File: src/rtl/cut_io_shifter.sv
// SPI mode-0 serial shifter toward the circuit-under-test.
// Bit timing comes from div_clk edges observed in the clk domain.
module cut_io_shifter #(
    parameter int WIDTH = 32
) (
    input  logic             clk,
    input  logic             rst,
    input  logic             div_clk,
    input  logic [WIDTH-1:0] tx_data,
    input  logic             tx_valid,
    output logic             tx_ready,
    output logic [WIDTH-1:0] rx_data,
    output logic             rx_valid,
    output logic             cs_n,
    output logic             sclk,
    output logic             sdo,
    input  logic             sdi
);

    localparam int CW = (WIDTH > 1) ? $clog2(WIDTH) : 1;
    localparam logic [CW-1:0] LAST = CW'(WIDTH - 1);

    typedef enum logic [1:0] {
        IDLE,
        ALIGN,
        SHIFT,
        DONE
    } state_e;

    state_e           state_q;
    logic             div_q;
    logic [WIDTH-1:0] tx_sh_q;
    logic [WIDTH-1:0] rx_sh_q;
    logic [WIDTH-1:0] rx_data_q;
    logic [CW-1:0]    bit_cnt_q;
    logic             tx_ready_q;
    logic             rx_valid_q;
    logic             cs_n_q;
    logic             sclk_q;
    logic             sdo_q;

    logic rise;
    logic fall;

    assign rise = div_clk & ~div_q;
    assign fall = ~div_clk & div_q;

    assign tx_ready = tx_ready_q;
    assign rx_data  = rx_data_q;
    assign rx_valid = rx_valid_q;
    assign cs_n     = cs_n_q;
    assign sclk     = sclk_q;
    assign sdo      = sdo_q;

    always_ff @(posedge clk or negedge rst) begin
        if (!rst) begin
            state_q    <= IDLE;
            div_q      <= 1'b0;
            tx_sh_q    <= '0;
            rx_sh_q    <= '0;
            rx_data_q  <= '0;
            bit_cnt_q  <= '0;
            tx_ready_q <= 1'b1;
            rx_valid_q <= 1'b0;
            cs_n_q     <= 1'b1;
            sclk_q     <= 1'b0;
            sdo_q      <= 1'b0;
        end else begin
            div_q      <= div_clk;
            rx_valid_q <= 1'b0;
            // sclk follows div_clk one clk late, only while shifting
            sclk_q     <= (state_q == SHIFT) ? div_clk : 1'b0;
            case (state_q)
                IDLE: begin
                    if (tx_valid && tx_ready_q) begin
                        tx_sh_q    <= tx_data;
                        bit_cnt_q  <= '0;
                        tx_ready_q <= 1'b0;
                        state_q    <= ALIGN;
                    end
                end
                ALIGN: begin
                    if (fall) begin
                        cs_n_q  <= 1'b0;
                        sdo_q   <= tx_sh_q[WIDTH-1];
                        tx_sh_q <= {tx_sh_q[WIDTH-2:0], 1'b0};
                        state_q <= SHIFT;
                    end
                end
                SHIFT: begin
                    if (rise) begin
                        rx_sh_q   <= {rx_sh_q[WIDTH-2:0], sdi};
                        bit_cnt_q <= bit_cnt_q + 1'b1;
                        if (bit_cnt_q == LAST) begin
                            state_q <= DONE;
                        end
                    end
                    if (fall) begin
                        sdo_q   <= tx_sh_q[WIDTH-1];
                        tx_sh_q <= {tx_sh_q[WIDTH-2:0], 1'b0};
                    end
                end
                DONE: begin
                    if (fall) begin
                        cs_n_q     <= 1'b1;
                        sdo_q      <= 1'b0;
                        rx_data_q  <= rx_sh_q;
                        rx_valid_q <= 1'b1;
                        tx_ready_q <= 1'b1;
                        state_q    <= IDLE;
                    end
                end
                default: begin
                    state_q <= IDLE;
                end
            endcase
        end
    end

endmodule

File: config.mk
export PLATFORM = asap7
export DESIGN_NAME = cut_io_shifter
export DESIGN_NICKNAME = d
export VERILOG_FILES = /design/src/rtl/cut_io_shifter.sv
export SDC_FILE = /design/constraint.sdc
export NUM_CORES = 1
export LEC_CHECK = 0
export BUFFER_PORTS_ARGS = -buffer_cell BUFx4_ASAP7_75t_R
export CAP_MARGIN = 5
export CORE_MARGIN = 1
export CORE_UTILIZATION = 50
export CORNER = TC
export CTS_CLUSTER_SIZE = 20
export DETAILED_ROUTE_END_ITERATION = 16
export PLACE_DENSITY = 0.72
export SYNTH_ARGS = -nofsm -noshare
export SYNTH_HDL_FRONTEND = slang
export SYNTH_SLANG_ARGS = --single-unit
File: constraint.sdc
# times in ps, capacitances in fF
create_clock -name clk -period 307 [get_ports clk]
set_clock_uncertainty 5 [all_clocks]
set_input_delay 15.35 -clock clk [delete_from_list [all_inputs] [get_ports clk]]
set_output_delay 15.35 -clock clk [all_outputs]
set_load 0.5 [all_outputs]
==> results.txt, run 1 <==
Status: finished clean
Synth warn: 1
Critical path type: flip-flop to flip-flop
1st-pass router iterations: 3
Setup ws final: 17.79 ps
CTS tree: built
Site Rows: 44
Postcts setup bufs: 0
Unique cell type count in the Yosys netlist: 23
Peak Freq: 3.458 GHz
CP max FO: 29
Reg2Reg Setup Slack: 18 ps
Slowest CP cell: DFFASRHQNx1
Tmin final: 289.2 ps
Reg2reg end: rx_sh_q[0]
Slew @ Worst Pin: 214.0 ps
PD cells: 17,290 nW/um2
Worst-Skew Late Latency: 68 ps
Worst Setup End Kind: flip-flop
Max Slew Vio Count: 0
CTS Buffer Depth: 2
ANT nets after route: 0
Worst EP arrival: 351 ps
Total grt overflow: 0
Drt initial violations: 144
Setup violators final: 0
Placer Congestion: 0.5266
Area of the multi-input gates: 28.23 um2
Die Y-Extent: 14.20 um
Leakage: 72.15 nW
Largest cells by area after synthesis: DFFASRHQNx1 55%, AOI21x1 9.9%, OA21x2 4.7%, AND3x1 4.3%, AO21x1 4.3%
Crit Reg-Reg Startpoint: state_q[1]
Post-synth top cells: 109 x DFFASRHQNx1, 63 x AOI21x1, 45 x INVx1
Placed Cells: 729
Syn Std Cell Area: 74.46 um2
Yosys top cell area share: 0.5549
Fillcell total: 768
Avg Cell Area, Syn: 0.1558 um2
I/O Buffers: 73
Worst min path class: primary input to flip-flop
Layout Cells excl Fill: 819
HPWL after DPL: 870.1 um
Post-CTS sizing: 0
Area grow syn2layout: 28.22%
Largest stage delay on the critical path: 89 ps
Worst setup path end: rx_sh_q[0]
Largest net degree at the start of global routing: 46
Sum of negative setup slack: 0 ps
CORE AREA: 144.3 um2
CTS Hold Bufs: 74
Die area: 201.7 um2
Post-synth top flop: DFFASRHQNx1
DP Worst Slack: 25.82 ps
Fraction of registers with async set/reset: 1.000
CP Launch Type: flip-flop
Io pins: 74
Crit path from: state_q[1]
Top-count cell post-synth: DFFASRHQNx1
H-tree Lvls: 3
CTS Buf Count: 9
Final Hold Viols: 0
NumNets Final: 763
Final Cycle Share: 0.9421
Aggregate routed wire length: 1.326 mm
# DRC: 0
Die span in x: 14.20 um
Seq/Total Area, Yosys: 0.5549
Largest area contributor in the netlist: DFFASRHQNx1
Root Driver: BUFx4
Peak supply drop: 5413 uV
Sequential cell area: 41.32 um2
First-pass GRT wire length: 2.238 mm
Synthesized flop and latch total: 109
Worst endpoint required time: 368 ps
Starting Density: 0.5159
Post-synthesis cell count: 478
CP cell instances: INVx1 > AND4x1 > BUFx3 > NOR2x1 > AO21x1 > BUFx2
Clk pin slew, worst setup/hold paths: 30 ps
CTS Sinks: 109
Final Power: 1.651 mW
Antenna fix cells: 0
Total GRT Usage: 0.08519
Max Cap Viol: 0
RSZ-0062 raised after global routing: false
Mean routed wirelength per cell: 1.619 um
DR vias: 5,087
Share of layout cells above drive strength 1: 0.3434
Vias in the first global route: 4,923
Number of vias per cell: 6.211
Reg2reg path depth: 6
Max_slew headroom: 0.3313
flip-flops by register name, indices dropped and copies added, names as in the netlist:
register   count
rx_sh_q       32
tx_ready       1
cs_n           1
rx_data       32
rx_valid       1
sclk           1
sdo            1
div_q          1
tx_sh_q       32
state_q        2
bit_cnt_q      5
power by group:
part	switching [mW]	total [mW]	internal, mW
Combinational	0.349	0.704	0.355
Clock	0.144	0.247	0.103
Sequential	0.0865	0.700	0.613
final cells by class:
type | instances | share of cell area
tap | 88 | 0.02688
multi-input combinational | 290 | 0.2957
timing repair buffer | 162 | 0.1513
sequential | 109 | 0.4328
inverter | 45 | 0.02062
tie | 109 | 0.04994
clock buffer | 12 | 0.01604
clock inverter | 4 | 0.006720
critical path: cells and delay by family (launching register included):
family                 cells  cell delay [ps]
buffers and inverters      3               98
DFF                        1               89
and+or+nand+nor            2               61
AOI/OAI and AO/OA          1               25
kinds of logic after synthesis:
| family | synth area share |
|---|---|
| AOI/OAI and AO/OA | 0.1997 |
| buffers and inverters | 0.06540 |
| other | 0.0005874 |
| and+or+nand+nor | 0.1751 |
| DFF | 0.5549 |
| xor gates and xnor gates | 0.004308 |
worst min path at each step:
stage                 end  cells past startpoint    start
floorplan            cs_n                      0      rst
finish              div_q                      4  div_clk
CTS                 div_q                      4  div_clk
global route        div_q                      4  div_clk
detailed placement  div_q                      1  div_clk
global placement    div_q                      1  div_clk
per-stage QoR:
step	utilization	instance area, um2	hold slack, ps
after CTS	0.6614	95.47	3.355
after detailed placement	0.6090	87.90	28.56
after floorplan	-	79.18	-16.32
after global placement	0.6090	87.90	28.22
after global routing	0.6614	95.47	3.103
final	0.6614	95.47	6.102
layout by cell type, fill, tap and decap left out, types with 10 or more instances in the layout:
master / netlist / routed
AOI21x1: 63 / 63
BUFx4: 0 / 82
DFFASRHQNx1: 109 / 109
BUFx3: 9 / 10
AO21x1: 37 / 37
AND2x2: 31 / 31
NAND2x1: 35 / 35
OA21x2: 34 / 34
NOR2x1: 35 / 35
INVx1: 45 / 45
BUFx2: 19 / 74
AND3x1: 37 / 37
TIEHIx1: 1 / 109
routing by layer:
metal,GRT usage,wire [um]
M4,0.02085,105
M6,0,0
M5,0.02949,50
M2,0.1943,496
M3,0.1732,673
M7,0,0
Note: power is estimated with default switching activity, not from simulation.
==> inputs of run 2 (changes only) <==
- PLACE_DENSITY: 0.72 -> 0.81
==> run 2 against run 1 <==
Effect of this change:
- sequential cell count is the same
- wire length grew 3.4%
- hold slack lost 0.42 ps
- die area is the same
- critical path depth shrank 2
- highest routed layer unchanged
- register-to-register slack gained 5 ps
- sequential power shrank 1%
- design area grew 0.20%
- clock power shrank 11%
- sequential share of layout area shrank 0.086 points
- utilization grew 0.13 points
- via count grew 1.7%
==> results.txt, run 2 (synthesis results as in run 1) <==
CTS tree: built
Final Cycle Share: 0.9271
Die area: 201.7 um2
Slew @ Worst Pin: 259.1 ps
Routed length on M4: 128 um
Slowest CP cell: DFFASRHQNx1
Share of layout cells above drive strength 1: 0.3487
Largest net degree at the start of global routing: 67
PD cells: 17,240 nW/um2
CTS Buf Count: 9
Max_slew headroom: 0.1904
Root Driver: BUFx4
Total grt overflow: 0
CP max FO: 66
Starting Density: 0.5159
Critical path type: flip-flop to flip-flop
Tmin final: 284.6 ps
HPWL after DPL: 896.6 um
Number of vias per cell: 6.272
Area grow syn2layout: 28.47%
Setup violators final: 0
Antenna fix cells: 0
Clk pin slew, worst setup/hold paths: 31 ps
DR vias: 5,174
Drt initial violations: 211
Die span in x: 14.20 um
Leakage: 72.11 nW
Die Y-Extent: 14.20 um
Final Hold Viols: 0
Vias in the first global route: 4,830
Worst EP arrival: 329 ps
M3 wire length: 705 um
Worst-Skew Late Latency: 68 ps
# DRC: 0
RSZ-0062 raised after global routing: false
ANT nets after route: 0
Max Slew Vio Count: 0
Finished Core Util: 0.6627
Sum of negative setup slack: 0 ps
1st-pass router iterations: 2
Placer Congestion: 0.5269
Peak Freq: 3.513 GHz
Worst min path class: primary input to flip-flop
Io pins: 74
Peak supply drop: 5879 uV
CP Launch Type: flip-flop
Status: finished clean
Aggregate routed wire length: 1.371 mm
WL M2: 482 um
CTS Sinks: 109
Total GRT Usage: 0.08635
First-pass GRT wire length: 2.258 mm
H-tree Lvls: 3
Largest stage delay on the critical path: 81 ps
CORE AREA: 144.3 um2
Worst endpoint required time: 352 ps
Mean routed wirelength per cell: 1.662 um
NumNets Final: 769
Site Rows: 44
Most frequent cells in the layout: 109 x DFFASRHQNx1, 109 x TIEHIx1, 82 x BUFx4, 75 x BUFx2, 63 x AOI21x1
I/O Buffers: 73
CTS Buffer Depth: 2
Max Cap Viol: 0
CP cell instances: OR3x1 > NOR2x1 > BUFx6f > OA21x2
Worst Setup End Kind: flip-flop
run 2: final timing paths:
path / slack, ps / cells after the start / startpoint / end
min in group asynchronous: 11 / 5 / rst / tx_ready
max in group asynchronous: 174 / 5 / rst / tx_sh_q[31]
setup reg to reg: 22 / 4 / state_q[0] / rx_data[28]
setup / recovery: 22 / 4 / state_q[0] / rx_data[28]
hold / removal: 6 / 4 / div_clk / div_q
hold reg to reg: 51 / 1 / tx_sh_q[31] / sdo
run 2: cell type report:
class | instances | area (um2)
clock buffer | 10 | 1.094
multi-input combinational | 290 | 28.23
sequential | 109 | 41.32
inverter | 45 | 1.968
clock inverter | 6 | 0.7582
timing repair buffer | 168 | 14.96
tap | 88 | 2.566
fill | 713 | 48.68
tie | 109 | 4.768
run 2: power breakdown:
group	switching [mW]	leakage (nW)	internal, mW	total (mW)
registers	0.0796	21.3	0.614	0.693
clock network	0.144	1.97	0.0751	0.219
logic	0.366	48.9	0.371	0.737
run 2: what timing repair did:
action | 4_1_cts | 5_1_grt
endpoints found under the hold margin | 96 | 1
setup buffers | 0 | 5
endpoints found under the setup margin | 0 | 18
hold buffers | 74 | 1
gates resized for setup | 0 | 0
run 2: per-stage QoR:
stage | total power, mW | hold WS, ps | setup WS (ps) | cell area, um2 | cells
final | 1.649 | 5.683 | 22.37 | 95.66 | 825
after global routing | 1.708 | 2.472 | 17.50 | 95.66 | 825
after CTS | 1.635 | 0.4205 | 12.07 | 95.09 | 819
after detailed placement | 1.408 | 28.51 | 16.79 | 87.84 | 729
after global placement | 1.391 | 27.96 | 24.29 | 87.84 | 729
after floorplan | 1.237 | -16.32 | 57.49 | 79.18 | 586
run 2: worst max-delay path, delay by kind of cell, from the launching register on:
kind	cells	cell delay, ps
compound gates	1	41
flops	1	81
buf+inv	1	45
simple gates	2	69
run 2: per-layer routing:
layer,GRT usage,part of all wire
M4,0.02125,0.093
M7,0,0
M3,0.1777,0.51
M6,0,0
M2,0.1933,0.35
M5,0.03075,0.040
==> inputs of run 3 (changes only) <==
- clock period: 307 -> 280 ps (I/O delays scaled with it)
==> run 3 against run 2 <==
Effect of this change:
- cell count fell by 0.36%
- first-iteration DRC count down 46%
- wire length rose by 1.5%
- utilization down 0.17 points
- register-to-register slack got worse by 11 ps
- clock power rose by 3%
- die area is the same
- critical path type unchanged
- largest cell class unchanged
- largest power group unchanged
==> results.txt, run 3 (synthesis results as in run 1) <==
Clock power share: 0.126
ANT nets after route: 0
HPWL after DPL: 902.5 um
Setup violators final: 0
Reg2Reg Setup Slack: 11 ps
Number of vias per cell: 6.353
Gate power share: 0.448
Max_slew headroom: 0.3047
First-pass GRT wire length: 2.277 mm
Reg2reg path depth: 5
CTS Sinks: 109
Io pins: 74
I/O Buffers: 73
Die Y-Extent: 14.20 um
Worst-Skew Late Latency: 67 ps
Reg2reg end: tx_sh_q[0]
# DRC: 0
Worst endpoint required time: 325 ps
CORE AREA: 144.3 um2
CTS Buffer Depth: 2
Sum of negative setup slack: 0 ps
Clk pin slew, worst setup/hold paths: 29 ps
Status: finished clean
Aggregate routed wire length: 1.392 mm
Area of the multi-input gates: 28.23 um2
Mean routed wirelength per cell: 1.693 um
Layout Cells excl Fill: 822
Internal Pwr Total: 1.159 mW
Sequential cell area: 41.32 um2
Crit path from: state_q[1]
Antenna fix cells: 0
H-tree Lvls: 3
NumNets Final: 768
CP cell instances: XOR2x2 > NAND2x1 > BUFx3 > AND3x1 > AO21x1
Final Cycle Share: 0.9590
Reg power frac: 0.426
Most frequent cells in the layout: 109 x DFFASRHQNx1, 109 x TIEHIx1, 82 x BUFx4, 76 x BUFx2, 63 x AOI21x1
Largest net degree at the start of global routing: 57
CTS tree: built
Worst EP arrival: 314 ps
Final Power: 1.789 mW
Leakage: 72.47 nW
Net Sw Frac: 0.3521
Die span in x: 14.20 um
1st-pass router iterations: 3
Worst min path class: primary input to flip-flop
Drt initial violations: 114
Total grt overflow: 0
Critical path type: flip-flop to flip-flop
Max Slew Vio Count: 0
Peak Freq: 3.724 GHz
Vias in the first global route: 4,850
Setup ws final: 11.48 ps
Largest stage delay on the critical path: 91 ps
Worst Setup End Kind: flip-flop
Placed Area: 88.19 um2
Root Driver: BUFx4
Total GRT Usage: 0.08757
Final Hold Viols: 0
Worst setup path end: tx_sh_q[0]
Slowest CP cell: DFFASRHQNx1
CTS Buf Count: 9
Tmin final: 268.5 ps
Starting Density: 0.5159
Die area: 201.7 um2
CP max FO: 20
Area grow syn2layout: 28.14%
Fillcell total: 738
PD cells: 18,750 nW/um2
Placer Congestion: 0.5431
DR vias: 5,222
Site Rows: 44
Peak supply drop: 5947 uV
RSZ-0062 raised after global routing: false
Share of layout cells above drive strength 1: 0.3474
Crit Reg-Reg Startpoint: state_q[1]
CP Launch Type: flip-flop
Post-route cell area: 95.41 um2
Slew @ Worst Pin: 222.5 ps
DP Worst Slack: 10.06 ps
Placed Cells: 731
Sw power: 0.6299 mW
Max Cap Viol: 0
[run 3: cell types whose count changed in the layout (fill, tap and decap cells not counted), sizes merged]
cell	previous run	this run
INV	50	48
CKINVDC	1	0
[run 3: repair_timing]
action,CTS,global route
endpoints found under the hold margin,84,1
resized for setup,0,3
endpoints found under the setup margin,0,18
setup buffers,0,2
hold buffers,74,1
[run 3: worst min path at each step]
stage | end | cells after the start | startpoint | slack, ps
2_1_floorplan | cs_n | 0 | rst | -18
3_3_place_gp | div_q | 1 | div_clk | 27
3_5_place_dp | div_q | 1 | div_clk | 27
4_1_cts | tx_sh_q[25] | 5 | tx_data[25] | 0.5
5_1_grt | tx_sh_q[0] | 5 | tx_valid | 3
6_report | tx_sh_q[0] | 5 | tx_valid | 5
[run 3: per-layer routing]
layer	vias up	share of wire	track usage	routed length [um]
M7	-	0	0	0
M6	0	0	0	0
M5	0	0.050	0.03681	70
M4	62	0.091	0.02085	126
M3	304	0.50	0.1722	696
M2	2914	0.36	0.2016	498
M1	1942	-	-	-
[run 3: worst max-delay path, delay by kind of cell (launching register included)]
family                 cells  cell delay, ps
XOR/XNOR                   1              43
buffers and inverters      1              42
AND/OR/NAND/NOR            2              54
AO/OA/AOI/OAI              1              17
flip-flops                 1              91
[run 3: layout make-up]
| cell class | instances | area share |
|---|---|---|
| flip-flops and latches | 109 | 0.4331 |
| multi-input cells | 290 | 0.2958 |
| repair buffers | 167 | 0.1583 |
| tie cells | 109 | 0.04997 |
| well taps | 88 | 0.02689 |
| inverters | 45 | 0.02078 |
| clock buffers | 11 | 0.01222 |
| clock inverters | 3 | 0.002903 |
[run 3: power groups by stage]
stage                     sequential, mW  combinational [mW]  clock (mW)
final                              0.762               0.801       0.226
after global routing               0.771               0.841       0.241
after CTS                          0.767               0.784       0.227
after detailed placement           0.782               0.761           0
after global placement             0.779               0.751           0
after floorplan                    0.760               0.597           0
[run 3: per-stage QoR]
step	hold WS (ps)	util
floorplan	-17.67	-
global placement	26.78	0.6110
detailed placement	27.33	0.6110
CTS	0.5091	0.6584
global route	2.579	0.6610
finish	5.311	0.6610
